[src/rtl/cam_lookup_param.sv]
// rtl/cam_lookup_param.sv - parametrised CAM with lookup/insert/replace/delete and registered results
module cam_lookup_param #(
  parameter int WIDTH = 4,
  parameter int DEPTH = 8,
  localparam int ADDR_W = $clog2(DEPTH),
  localparam int CNT_W  = $clog2(DEPTH + 1)
) (
  input  logic              clk,
  input  logic              init,
  input  logic              op_valid,
  input  logic [1:0]        op,
  input  logic [WIDTH-1:0]  key,
  input  logic [WIDTH-1:0]  new_data,
  output logic              result_valid,
  output logic              hit,
  output logic [ADDR_W-1:0] min_addr,
  output logic [ADDR_W-1:0] max_addr,
  output logic [CNT_W-1:0]  match_count,
  output logic              overflow,
  output logic              full,
  output logic              empty
);

  localparam logic [1:0] OP_INSERT  = 2'b01;
  localparam logic [1:0] OP_REPLACE = 2'b10;
  localparam logic [1:0] OP_DELETE  = 2'b11;

  logic [WIDTH-1:0]  data_q [DEPTH];
  logic [DEPTH-1:0]  valid_q;
  logic [DEPTH-1:0]  valid_d;
  logic [DEPTH-1:0]  match;
  logic [ADDR_W-1:0] lo_idx;
  logic [ADDR_W-1:0] hi_idx;
  logic [ADDR_W-1:0] free_idx;
  logic [CNT_W-1:0]  cnt;
  logic              any_match;
  logic              has_free;
  logic              do_insert;
  logic              do_replace;
  logic              do_delete;

  // Match on pre-operation contents; also find the lowest free slot.
  always_comb begin
    match    = '0;
    lo_idx   = '0;
    hi_idx   = '0;
    free_idx = '0;
    cnt      = '0;
    has_free = 1'b0;
    for (int i = 0; i < DEPTH; i++) begin
      match[i] = valid_q[i] && (data_q[i] == key);
    end
    for (int i = DEPTH - 1; i >= 0; i--) begin
      if (match[i]) lo_idx = ADDR_W'(i);
      if (!valid_q[i]) begin
        free_idx = ADDR_W'(i);
        has_free = 1'b1;
      end
    end
    for (int i = 0; i < DEPTH; i++) begin
      if (match[i]) hi_idx = ADDR_W'(i);
      cnt = cnt + CNT_W'(match[i]);
    end
  end

  assign any_match  = |match;
  assign do_insert  = op_valid && (op == OP_INSERT) && !any_match && has_free;
  assign do_replace = op_valid && (op == OP_REPLACE);
  assign do_delete  = op_valid && (op == OP_DELETE);

  always_comb begin
    valid_d = valid_q;
    if (do_delete) begin
      valid_d = valid_q & ~match;
    end else if (do_insert) begin
      valid_d[free_idx] = 1'b1;
    end
  end

  always_ff @(posedge clk) begin
    if (init) begin
      valid_q      <= '0;
      result_valid <= 1'b0;
      hit          <= 1'b0;
      min_addr     <= '0;
      max_addr     <= '0;
      match_count  <= '0;
      overflow     <= 1'b0;
      full         <= 1'b0;
      empty        <= 1'b1;
    end else begin
      valid_q      <= valid_d;
      full         <= &valid_d;
      empty        <= ~|valid_d;
      result_valid <= op_valid;
      overflow     <= 1'b0;
      if (op_valid) begin
        hit         <= any_match;
        min_addr    <= lo_idx;
        max_addr    <= hi_idx;
        match_count <= cnt;
        // An insert miss reports the slot it allocated, or overflow when none is free.
        if (op == OP_INSERT && !any_match) begin
          if (has_free) begin
            min_addr <= free_idx;
            max_addr <= free_idx;
          end else begin
            overflow <= 1'b1;
          end
        end
      end
    end
  end

  always_ff @(posedge clk) begin
    if (!init) begin
      if (do_insert) begin
        data_q[free_idx] <= key;
      end else if (do_replace) begin
        for (int i = 0; i < DEPTH; i++) begin
          if (match[i]) data_q[i] <= new_data;
        end
      end
    end
  end

endmodule

[config.mk]
export PLATFORM = asap7
export DESIGN_NAME = cam_lookup_param
export DESIGN_NICKNAME = d
export VERILOG_FILES = /design/src/rtl/cam_lookup_param.sv
export SDC_FILE = /design/constraint.sdc
export NUM_CORES = 1
export LEC_CHECK = 0
export BUFFER_PORTS_ARGS = -buffer_cell BUFx3_ASAP7_75t_R
export CAP_MARGIN = 25
export CORE_MARGIN = 1.5
export CORE_UTILIZATION = 60
export CORNER = BC
export CTS_BUF_LIST = BUFx16f_ASAP7_75t_R
export CTS_CLUSTER_SIZE = 40
export DETAILED_ROUTE_END_ITERATION = 10
export PLACE_DENSITY = 0.81
export SYNTH_ARGS = -nofsm -noshare
export SYNTH_HDL_FRONTEND = slang
export SYNTH_SLANG_ARGS = --single-unit
[constraint.sdc]
# times in ps, capacitances in fF
create_clock -name clk -period 1073 [get_ports clk]
set_input_delay 53.65 -clock clk [delete_from_list [all_inputs] [get_ports clk]]
set_output_delay 53.65 -clock clk [all_outputs]
set_load 5 [all_outputs]
# Word-level counts from Yosys, hierarchy flattened
# Memories as Yosys holds them, arrays and structs flattened.
# Index checks and enable logic that the tools add are counted.
word_totals:
  input_bits: 13
  regBits: 23
  mem_count: 1
  mem_bits_rw: 32
classes:
  n_reduce_logical: 22
  add_sub_neg: 7
  eq_ne: 11
  n_mux: 86
  n_lt_le_gt_ge: 2
  bitwise_logic: 5
memory_table:
  columns: ["name", "depth", "width", "rd", "rd_ports_with_merged_regs", "write_ports", "line", "rtl"]
  rows:
  - ["data_q", 8, 4, 8, 0, 8, "28", "logic [WIDTH-1:0] data_q [DEPTH];"]
op_table:
  columns: ["operator", "n"]
  rows:
  - ["two-way mux 3 bit", 27]
  - ["two-way mux 1 bit", 55]
  - ["equality test 4 bit", 8]
  - ["adder 4 x 1 -> 4 bit", 4]
  - ["two-way mux 8 bit", 2]
  - ["OR reduction 8 bit", 2]
  - ["logical AND 1 bit", 15]
  - ["bitwise AND 8 bit", 1]
  - ["inverter 8 bit", 1]
  - ["OR 8 bit", 1]
  - ["AND reduction 8 bit", 1]
  - ["adder 3 x 1 -> 4 bit", 1]
  - ["equality test 2 bit, second input constant", 2]
  - ["less-than comparator 3 x 4 -> 1 bit, second input constant", 1]
  - ["two-way mux 4 bit", 1]
  - ["OR reduction 4 bit", 1]
  - ["adder 2 x 1 -> 3 bit", 1]
  - ["demux 1 bit (select 3 bit)", 1]
  - ["greater-or-equal comparator 3 x 1 -> 1 bit, second input constant", 1]
  - ["OR reduction 3 bit", 1]
  - ["adder 1 x 1 -> 2 bit", 1]
  - ["equality test 2 x 1 -> 1 bit, second input constant", 1]
  - ["logical NOT 1 bit", 2]
  - ["inverter 1 bit", 2]

# Depth between registers and ports, before layout
# Gate-level depths: netlist of the first run.
depth:
  word_depth: 17
  mapped_depth: 13

# Least setup slack after synthesis of the first run
# No wires, ideal clock.
synth_path:
  path_kind: "input -> register"
  from: "in key[2]"
  to: "reg match_count[2]"
  setup_slack_ps: 677.1
  cell_stages: 13
  required_time_ps: 1057.8
  arrival_time_ps: 380.7
  setup_ps: 15.2
  cell_sequence: "BUFx6f XNOR2x2 OR5x1 BUFx6f FAx1 FAx1 FAx1 INVx1 OR2x2 OR3x1 INVx1 AO221x1 AOI21x1"
synth_between:
  elab_chain_len: 9
synth_lines:
  columns: ["element", "line", "rtl"]
  rows:
  - ["start: declaration", "12", "input logic [WIDTH-1:0] key,"]
  - ["equality test 4 bit", "51", "match[i] = valid_q[i] && (data_q[i] == key);"]
  - ["logical AND 1 bit", "51", null]
  - ["adder 1 x 1 -> 2 bit", "62", "cnt = cnt + CNT_W'(match[i]);"]
  - ["adder 2 x 1 -> 3 bit", "62", null]
  - ["adder 3 x 1 -> 4 bit", "62", null]
  - ["adder 4 x 1 -> 4 bit (3 in a row)", "62", null]
  - ["adder 4 x 1 -> 4 bit *", "62", null]
  - ["end signal: assignment", "101", "match_count <= cnt;"]
  - ["end: declaration", "18", "output logic [CNT_W-1:0] match_count,"]
# Every way passes the cells marked *; elsewhere a longest branch is shown, timed or not.
# A chain may end at the register's enable or synchronous reset.

# Final worst setup path of the first run
layout_path:
  from: "in key[1]"
  to: "reg match_count[2]"
# Same word-level chain as after synthesis.

==> results.py, run 1 <==
metrics = {
    "route": {
        "detail-route-antenna-nets": 0,
        "drt_first_pass_iters": 4,
        "routed_wl_mm": 1.10,
        "wl_per_cell_um": 2.19,
        "drt_iter0_markers": 102,
        "detail_route.vias_per_cell": 7.57,
        "drcViolationCount": 0,
        "num_vias": 3807,
    },
    "synth": {
        "syn_nets": 441,
        "ys_async_sr_fraction_pct": 0,
        "synth_seq_area_share_pct": 29.2,
        "yosys.cell_types.count": 38,
        "ys_ff_latch": 55,
        "synth_common_cells": "NOR2x1_ASAP7_75t_R, DFFHQNx1_ASAP7_75t_R, INVx1_ASAP7_75t_R",
        "netlist_area_sq_um": 54.9,
        "synth.largest_area_cell": "DFFHQNx1_ASAP7_75t_R",
        "post_synth_main_area_contributors": "DFFHQNx1_ASAP7_75t_R, NOR2x1_ASAP7_75t_R, XNOR2x2_ASAP7_75t_R, AND2x2_ASAP7_75t_R, OA31x2_ASAP7_75t_R",
        "yosys.cell_count.top_type": "NOR2x1_ASAP7_75t_R",
        "synth.top_cell.area_share_pct": 29.2,
        "synth.yosys.warnings": 1,
        "synth_top_flop_cell": "DFFHQNx1_ASAP7_75t_R",
        "synthesis.instances": 425,
        "syn-mean-instance-area_sq_um": 0.129,
    },
    "die": {
        "pin_count": 28,
        "coreArea_sq_um": 87.2,
        "die_x_um": 12.6,
        "floorplan.initialDensity_pct": 62.9,
        "die_area_sq_um": 158,
        "fp-row-count": 34,
        "fp.dieH_um": 12.6,
    },
    "run_status": {
        "status": "finished clean",
    },
    "critical_path": {
        "timing.setup.critical_path_class": "in2reg",
        "worst-r2r-cell-count": 11,
        "crit_path_end_kind": "register",
        "critical_path_rt_ps": 1098,
        "path_max_fanout": 14,
        "setup.worst_path.start_class": "input port",
        "critical_path_arrival_ps": 430,
    },
    "clocking": {
        "cts_buffer_depth": 2,
        "cts_root_buf": "BUFx16f_ASAP7_75t_R",
        "cts_inserted_buffers": 5,
        "cts_post_setup_buffers_inserted": 0,
        "cts_tree": "built",
        "cts.reportedPaths.clkPinSlew_ps": 14,
        "h-tree-depth": 2,
        "insertion_delay_ps": 34,
        "number_of_cells_upsized_or_downsized_after_cts": 0,
        "post_cts_hold_buffer_count": 0,
        "clock-sinks": 55,
    },
    "global_routing": {
        "global_route.usage.total_pct": 8.12,
        "global_route.overflow_total": 0,
        "wire_length_of_the_first_global_routing_pass_mm": 1.71,
        "first_global_vias": 3592,
        "grt_start_max_net_pins": 22,
    },
    "flow_run": {
        "cap_violations": 0,
    },
    "hold_path": {
        "whs_path_depth": 2,
        "hold_path.class": "in2reg",
    },
    "pwr": {
        "cellPowerDensity_mw_per_mm2": 3270,
        "leakage_power_nw": 40.3,
        "power.ir.vdd_worst_v": 0.00108,
    },
    "timing": {
        "timing.clock.skew_ps": 3.76,
        "finalCriticalPeriod_ps": 406,
        "final_hold_viol_count": 0,
        "fmaxAchievable_mhz": 2460,
        "slew_viol_final": 0,
        "setup_violations": 0,
        "rsz0062_at_grt": "no",
        "worst_slew_margin_rel_pct": 61.6,
        "tightest_slew_ps": 123,
        "finalCritPeriodShare_pct": 37.8,
        "timing.setup.tns_ps": 0,
    },
    "layout": {
        "post-route-util_pct": 67.1,
        "area.growth.synth_to_final_pct": 6.69,
        "drive_gt1_share_pct": 40.2,
        "finalNetCount": 450,
        "finish.instance_area_sq_um": 58.6,
        "insertedDiodeCount": 0,
    },
    "place": {
        "io_buffers": 27,
        "placedInstanceArea_sq_um": 56.8,
        "last_weighted_congestion_value_of_the_routability_driven_placer": 0.592,
        "place_hpwl_um": 820,
    },
}
==> critical path: stages <==
cell                 delay, ps
BUFx3_ASAP7_75t_R           22
XNOR2x2_ASAP7_75t_R         30
OR5x1_ASAP7_75t_R           56
FAx1_ASAP7_75t_R            61
FAx1_ASAP7_75t_R            58
FAx1_ASAP7_75t_R            62
INVx1_ASAP7_75t_R           11
OR2x2_ASAP7_75t_R           18
OR3x1_ASAP7_75t_R           12
INVx1_ASAP7_75t_R            7
AO221x1_ASAP7_75t_R         24
AOI21x1_ASAP7_75t_R          9
==> layer usage <==
layer  track usage [%]  wire length [um]
M5                2.22                37
M6                   0                 0
M3                17.0               547
M7                   0                 0
M4                2.16               107
M2                17.8               410
==> flip-flops by register name, indices dropped and copies added, names as in the netlist <==
name	cells
data_q	32
valid_q	8
match_count	4
max_addr	3
min_addr	3
empty	1
full	1
hit	1
overflow	1
result_valid	1
==> metrics by stage <==
| step | setup slack (ps) | hold WS [ps] | total power (W) | instances |
|---|---|---|---|---|
| floorplan | 677 | 40.2 | 0.000115 | 425 |
| global placement | 640 | 42.1 | 0.000119 | 495 |
| detailed placement | 630 | 41.9 | 0.000120 | 495 |
| CTS | 667 | 31.2 | 0.000192 | 503 |
| global route | 656 | 28.4 | 0.000195 | 503 |
| finish | 667 | 29.8 | 0.000191 | 503 |
==> where the power goes <==
group,switching [W],internal (W)
combinational,0.0000144,0.0000170
clock,0.0000300,0.0000436
sequential,0.00000325,0.0000831
==> cells in the final DEF (no fill, tap or decap) <==
| cell type | n |
|---|---|
| DFFHQNx1_ASAP7_75t_R | 55 |
| AND4x2_ASAP7_75t_R | 2 |
| AOI21x1_ASAP7_75t_R | 3 |
| AOI211x1_ASAP7_75t_R | 3 |
| AND3x2_ASAP7_75t_R | 2 |
| NAND2x1_ASAP7_75t_R | 17 |
| NAND3x1_ASAP7_75t_R | 1 |
| INVx1_ASAP7_75t_R | 35 |
| BUFx16f_ASAP7_75t_R | 5 |
| AO21x1_ASAP7_75t_R | 28 |
| OR5x1_ASAP7_75t_R | 5 |
| NOR2x1_ASAP7_75t_R | 56 |
| XNOR2x2_ASAP7_75t_R | 27 |
| AND4x1_ASAP7_75t_R | 5 |
| OA21x2_ASAP7_75t_R | 16 |
| OR3x1_ASAP7_75t_R | 18 |
| AND3x1_ASAP7_75t_R | 8 |
| OA31x2_ASAP7_75t_R | 12 |
| XOR2x2_ASAP7_75t_R | 5 |
| AO221x1_ASAP7_75t_R | 1 |
| OR2x2_ASAP7_75t_R | 11 |
| AND5x2_ASAP7_75t_R | 2 |
| OA211x2_ASAP7_75t_R | 19 |
| OR5x2_ASAP7_75t_R | 1 |
| OAI21x1_ASAP7_75t_R | 2 |
| NOR3x1_ASAP7_75t_R | 2 |
| AND2x2_ASAP7_75t_R | 31 |
| BUFx3_ASAP7_75t_R | 27 |
| AO31x2_ASAP7_75t_R | 1 |
| OR4x1_ASAP7_75t_R | 4 |
| OA22x2_ASAP7_75t_R | 8 |
| INVx2_ASAP7_75t_R | 3 |
| INVx3_ASAP7_75t_R | 3 |
| AND5x1_ASAP7_75t_R | 4 |
| XNOR2x1_ASAP7_75t_R | 4 |
| AO32x1_ASAP7_75t_R | 6 |
| FAx1_ASAP7_75t_R | 3 |
==> area by class of cell <==
type	count	area, sq um
clock buffer	5	1.60
clock inverter	3	0.190
fill	477	28.7
inverter	38	1.74
multi-input combinational	307	34.7
sequential	55	16.0
tap	68	1.98
timing repair buffer	27	2.36
==> cell families (layout without fill, tap and decap cells) <==
family / Yosys count / count (layout) / share of synthesized area [%]
flops: 55 / 55 / 29.2
xor+xnor: 36 / 36 / 10.6
buf+inv: 63 / 73 / 7.65
fa+ha+maj: 3 / 3 / 1.12
simple gates: 169 / 169 / 29.0
compound gates: 99 / 99 / 22.4
==> worst paths after layout <==
| check | from | end | slack (ps) |
|---|---|---|---|
| max | key[1] | match_count[2] | 667 |
| min | init | min_addr[2] | 30 |
| max reg2reg | data_q[0][1] | match_count[2] | 671 |
| min reg2reg | min_addr[0] | min_addr[0] | 42 |
Power figures use the tool's default switching activity.
==> run 2: changes to the inputs <==
Settings changed: CORE_UTILIZATION 60 to 55, PLACE_DENSITY 0.81 to 0.78.
Clock period 1073 ps to 330 ps, I/O delays scaled along.
==> run 2 against run 1 <==
  * Highest routed layer unchanged
  * Power grew to 3.4 times the previous value
  * Sequential share of layout area shrank 1.7 points
  * Clock power grew to 3.6 times the previous value
  * Core utilization shrank 2.4 points
  * Sequential power grew to 3.2 times the previous value
  * Register-to-register slack lost 700 ps
  * Combinational power grew to 3.7 times the previous value
  * Global-route usage grew 0.10 points
  * The run now ends with negative setup slack unresolved
  * Worst hold slack lost 25 ps
  * Non-clock buffer count grew 41
  * Die area grew 6.9%
  * Critical endpoint unchanged
==> results.py, run 2 (synthesized netlist as in run 1, its figures left out) <==
metrics = {
    "run_status": {
        "status": "finished, violations left",
        "failing_checks": "negative setup slack",
    },
    "route": {
        "routed_wl_mm": 1.13,
        "num_vias": 4038,
        "m3_wirelength_um": 564,
        "wl_per_cell_um": 2.06,
        "detail_route.vias_per_cell": 7.37,
        "dr_wl_m4_um": 108,
        "drt_iter0_markers": 135,
        "drcViolationCount": 0,
        "dr.max_layer_used": "M5",
        "detail-route-antenna-nets": 0,
        "drt_first_pass_iters": 4,
        "route.layer.m2.wl_um": 437,
    },
    "clocking": {
        "insertion_delay_ps": 33,
        "cts_buffer_depth": 2,
        "cts.reportedPaths.clkPinSlew_ps": 11,
        "number_of_cells_upsized_or_downsized_after_cts": 0,
        "cts_root_buf": "BUFx16f_ASAP7_75t_R",
        "h-tree-depth": 2,
        "cts_inserted_buffers": 5,
        "cts_tree": "built",
        "clock-sinks": 55,
    },
    "critical_path": {
        "regToRegSetupSlack_ps": -29,
        "worst-r2r-cell-count": 13,
        "critical_path_arrival_ps": 382,
        "regToRegStartpoint": "data_q[1][3]",
        "crit_path_end_kind": "register",
        "crit_path_end": "match_count[2]",
        "timing.setup.critical_path_class": "reg2reg",
        "timing.critical_path.from": "data_q[1][3]",
        "setup.worst_path.start_class": "register",
        "timing.rr.end": "match_count[2]",
        "path_max_fanout": 3,
        "critical_path_rt_ps": 353,
    },
    "layout": {
        "final_instance_count_excl_fillers": 548,
        "drive_gt1_share_pct": 45.4,
        "finalNetCount": 491,
        "top_register": "data_q",
        "final_common_cell": "BUFx3_ASAP7_75t_R",
        "largest_register_ff_count": 32,
        "multi_input_area_sq_um": 34.7,
        "mostFrequentLayoutCells": "BUFx3_ASAP7_75t_R, NOR2x1_ASAP7_75t_R, DFFHQNx1_ASAP7_75t_R",
        "biggestRegsByFlops": "data_q x32, valid_q x8, match_count x4",
        "regArea_sq_um": 16.0,
        "insertedDiodeCount": 0,
        "area.growth.synth_to_final_pct": 13.9,
        "filler_cell_count": 486,
    },
    "die": {
        "floorplan.initialDensity_pct": 56.8,
        "coreArea_sq_um": 96.6,
        "fp.dieH_um": 13.0,
        "die_area_sq_um": 169,
        "pin_count": 28,
        "die_x_um": 13.0,
        "fp-row-count": 36,
    },
    "place": {
        "last_weighted_congestion_value_of_the_routability_driven_placer": 0.576,
        "dpl.cell_count": 531,
        "place_hpwl_um": 855,
        "io_buffers": 27,
    },
    "timing": {
        "tightest_slew_ps": 60.9,
        "rsz0062_at_grt": "yes",
        "final_hold_viol_count": 0,
        "finalCritPeriodShare_pct": 109,
        "slew_viol_final": 0,
        "timing.clock.skew_ps": 2.76,
        "setup_violations": 4,
        "fmaxAchievable_mhz": 2780,
        "final_critical_path_setup_slack_ps": -29.2,
        "timing.setup.tns_ps": -87.5,
        "finalCriticalPeriod_ps": 359,
        "worst_slew_margin_rel_pct": 81.0,
    },
    "global_routing": {
        "grt_start_max_net_pins": 19,
        "wire_length_of_the_first_global_routing_pass_mm": 1.78,
        "global_route.usage.total_pct": 8.23,
        "global_route.overflow_total": 0,
        "first_global_vias": 3651,
    },
    "pwr": {
        "leakage_power_nw": 44.9,
        "power.ir.vdd_worst_v": 0.00566,
        "cellPowerDensity_mw_per_mm2": 10600,
    },
    "flow_run": {
        "cap_violations": 0,
    },
    "hold_path": {
        "hold_path.class": "in2reg",
    },
}
-- run 2: power by group --
part	internal [W]	leakage [nW]	switching, W	total, W
sequential	0.000271	7.87	0.00000832	0.000279
clock	0.000167	2.02	0.0000984	0.000266
combinational	0.0000649	35.0	0.0000505	0.000115
total	0.000503	44.9	0.000157	0.000660
-- run 2: metal layers --
metal	up-vias	GRT usage, %
M7	-	0
M6	0	0
M5	0	1.76
M4	28	1.48
M3	278	16.9
M2	2189	19.7
M1	1543	-
-- run 2: area by class of cell --
class	instances	share of cell area, %
Clock buffer	6	3.08
Clock inverter	2	0.187
Inverter	38	2.78
Multi-Input combinational cell	307	55.4
Sequential cell	55	25.7
Tap cell	72	3.36
Timing Repair Buffer	68	9.49
-- run 2: stage by stage --
step	instance area [sq um]	total power [W]	hold WS (ps)	setup WS (ps)	utilization, %
2_1_floorplan	54.9	0.000374	12.3	-39.3	-
3_3_place_gp	59.7	0.000400	29.1	-31.4	61.8
3_5_place_dp	59.7	0.000401	29.5	-39.9	61.8
4_1_cts	62.2	0.000661	3.13	-31.6	64.4
5_1_grt	62.5	0.000674	4.14	-41.9	64.7
6_report	62.5	0.000660	5.19	-29.2	64.7
-- run 2: worst max-delay path, cell delays in order, from the launching register on --
cell and delay (ps):
DFFHQNx1_ASAP7_75t_R 41, XNOR2x2_ASAP7_75t_R 27, OR3x1_ASAP7_75t_R 23, NOR3x1_ASAP7_75t_R 14, INVx2_ASAP7_75t_R 11, FAx1_ASAP7_75t_R 45, FAx1_ASAP7_75t_R 58, FAx1_ASAP7_75t_R 48
INVx1_ASAP7_75t_R 11, OR2x2_ASAP7_75t_R 18, OR3x1_ASAP7_75t_R 12, INVx1_ASAP7_75t_R 8, AO221x1_ASAP7_75t_R 24, AOI21x1_ASAP7_75t_R 9
-- run 2: how the worst min path moves through the flow --
| stage | end | slack [ps] | start | cells past startpoint |
|---|---|---|---|---|
| final | match_count[2] | 5 | op_valid | 2 |
| after global placement | min_addr[0] | 29 | init | 2 |
| after detailed placement | min_addr[0] | 30 | init | 2 |
| after CTS | match_count[2] | 3 | op_valid | 2 |
| after floorplan | min_addr[0] | 12 | init | 1 |
| after global routing | match_count[2] | 4 | op_valid | 2 |
-- run 2: what timing repair did --
action                                  CTS  global route
endpoints found under the hold margin     2             0
hold buffers                              1             0
setup buffers                             5             5
endpoints found under the setup margin    4             4
pin swaps                                 7             8
==> run 3: changes to the inputs <==
Settings changed: CORE_ASPECT_RATIO set to 1.4, SETUP_SLACK_MARGIN set to 30.0.
==> run 3 against run 2 <==
  * The run still ends with negative setup slack unresolved
  * Critical path depth unchanged
  * Power up 0.44%
  * Cell area down 0.82%
  * Global-route usage down 0.19 points
  * Worst hold slack worse by 3.4 ps
  * Clock skew up 0.15 ps
  * Die area up 0.50%
  * Core utilization down 1.3 points
  * Sequential cell count unchanged
  * Register-to-register slack about the same
  * Clock-buffer cell count unchanged
==> results.py, run 3 (synthesized netlist as in run 1, its figures left out) <==
metrics = {
    "clocking": {
        "cts_root_buf": "BUFx16f_ASAP7_75t_R",
        "insertion_delay_ps": 34,
        "cts_buffer_depth": 2,
        "cts_tree": "built",
        "clock-sinks": 55,
        "cts_inserted_buffers": 5,
        "h-tree-depth": 2,
        "cts.reportedPaths.clkPinSlew_ps": 11,
    },
    "timing": {
        "final_hold_viol_count": 0,
        "timing.clock.skew_ps": 2.92,
        "fmaxAchievable_mhz": 2790,
        "finalCritPeriodShare_pct": 109,
        "rsz0062_at_grt": "yes",
        "final_critical_path_setup_slack_ps": -28.8,
        "finalHoldWorstSlack_ps": 1.82,
        "slew_viol_final": 0,
        "finalCriticalPeriod_ps": 359,
        "setup_violations": 4,
        "tightest_slew_ps": 94.0,
        "worst_slew_margin_rel_pct": 70.6,
    },
    "critical_path": {
        "crit_path_end_kind": "register",
        "worst_path_dominant_cell_family": "adder cells",
        "critical_path_arrival_ps": 383,
        "path_max_fanout": 3,
        "regToRegSetupSlack_ps": -29,
        "cpPeakStageDelay_ps": 56,
        "path_cells": "XNOR2x2 -> OR3x1 -> NOR3x1 -> INVx3 -> FAx1 -> FAx1 -> FAx1 -> INVx1 -> OR2x2 -> OR3x1 -> INVx1 -> AO221x1 -> AOI21x1",
        "timing.setup.critical_path_class": "reg2reg",
        "setup.worst_path.start_class": "register",
        "timing.critical_path.slowest_stage_cell": "FAx1_ASAP7_75t_R",
        "crit_top_cell": "FAx1_ASAP7_75t_R",
        "critical_path.n_buffers_inverters": 3,
        "critical_path_rt_ps": 355,
    },
    "pwr": {
        "leakage_power_nw": 43.9,
        "cellPowerDensity_mw_per_mm2": 10700,
        "power.ir.vdd_worst_v": 0.00727,
        "p_total_w": 0.000663,
    },
    "route": {
        "dr_wl_m4_um": 90,
        "detail-route-antenna-nets": 0,
        "m3_wirelength_um": 600,
        "num_vias": 3934,
        "route.layer.m2.wl_um": 387,
        "wl_per_cell_um": 2.04,
        "routed_wl_mm": 1.12,
        "drt_iter0_markers": 68,
        "drt_first_pass_iters": 4,
        "detail_route.vias_per_cell": 7.14,
        "drcViolationCount": 0,
    },
    "global_routing": {
        "first_global_vias": 3739,
        "wire_length_of_the_first_global_routing_pass_mm": 1.80,
        "grt_start_max_net_pins": 19,
        "global_route.overflow_total": 0,
        "global_route.usage.total_pct": 8.03,
    },
    "place": {
        "last_weighted_congestion_value_of_the_routability_driven_placer": 0.611,
        "place_ws_ps": -37.6,
        "placedInstanceArea_sq_um": 59.6,
        "place_hpwl_um": 860,
        "io_buffers": 27,
    },
    "die": {
        "pin_count": 28,
        "floorplan.initialDensity_pct": 56.1,
        "die_x_um": 11.4,
        "coreArea_sq_um": 97.8,
        "die_area_sq_um": 170,
        "fp-row-count": 43,
        "fp.dieH_um": 14.8,
    },
    "layout": {
        "area.growth.synth_to_final_pct": 12.9,
        "biggestRegsByFlops": "data_q x32, valid_q x8, match_count x4",
        "filler_cell_count": 528,
        "insertedDiodeCount": 0,
        "finish.instance_area_sq_um": 62.0,
        "top_register": "data_q",
        "mostFrequentLayoutCells": "NOR2x1_ASAP7_75t_R, BUFx3_ASAP7_75t_R, DFFHQNx1_ASAP7_75t_R",
        "drive_gt1_share_pct": 44.1,
        "largest_register_ff_count": 32,
        "finalNetCount": 480,
    },
    "run_status": {
        "status": "finished, violations left",
        "failing_checks": "negative setup slack",
    },
    "flow_run": {
        "cap_violations": 0,
    },
    "hold_path": {
        "hold_path.class": "in2reg",
    },
}
run 3: path summary, 6_finish.rpt:
check                             startpoint              to  cells past startpoint
worst max-delay path            data_q[3][1]  match_count[2]                     13
worst max register to register  data_q[3][1]  match_count[2]                     13
worst min register to register   min_addr[0]     min_addr[0]                      1
worst min-delay path                op_valid  match_count[2]                      2
run 3: layout make-up:
class / instances / area (sq um) / area share (%)
timing repair buffer: 57 / 4.97 / 8.02
tap: 86 / 2.51 / 4.05
clock inverter: 2 / 0.160 / 0.259
multi-input combinational: 307 / 34.7 / 55.9
sequential: 55 / 16.0 / 25.9
clock buffer: 6 / 1.92 / 3.10
inverter: 38 / 1.74 / 2.80
run 3: worst reg2reg max path: stages (launching register included):
cell	delay, ps
DFFHQNx1_ASAP7_75t_R	41
XNOR2x2_ASAP7_75t_R	27
OR3x1_ASAP7_75t_R	23
NOR3x1_ASAP7_75t_R	18
INVx3_ASAP7_75t_R	10
FAx1_ASAP7_75t_R	47
FAx1_ASAP7_75t_R	56
FAx1_ASAP7_75t_R	49
INVx1_ASAP7_75t_R	11
OR2x2_ASAP7_75t_R	17
OR3x1_ASAP7_75t_R	12
INVx1_ASAP7_75t_R	7
AO221x1_ASAP7_75t_R	23
AOI21x1_ASAP7_75t_R	9
run 3: stage by stage:
stage	util [%]	instances	TNS [ps]
after detailed placement	60.9	539	-113
after global routing	63.4	551	-147
after global placement	60.9	539	-80.6
after floorplan	-	425	-104
final	63.4	551	-72.8
after CTS	63.4	551	-93.4
run 3: routing by layer:
layer | global-route usage, % | vias up | part of all wire [%]
M7 | 0 | - | 0
M5 | 2.68 | 0 | 3.9
M3 | 18.1 | 220 | 53
M4 | 1.61 | 41 | 8.0
M2 | 16.2 | 2151 | 34
M6 | 0 | 0 | 0
M1 | - | 1522 | -
run 3: report_power, final:
part	leakage, nW	internal, W	switching [W]
combinational	33.9	0.0000635	0.0000496
clock	2.07	0.000169	0.000103
sequential	7.87	0.000270	0.00000802
total	43.9	0.000503	0.000160
run 3: repair_timing:
action	4_1_cts	5_1_grt
gates resized for setup	0	0
gates cloned	0	0
setup buffers	3	0
hold endpoints to repair	2	0
pin swaps	8	1
setup endpoints to repair	4	4
hold buffers	1	0
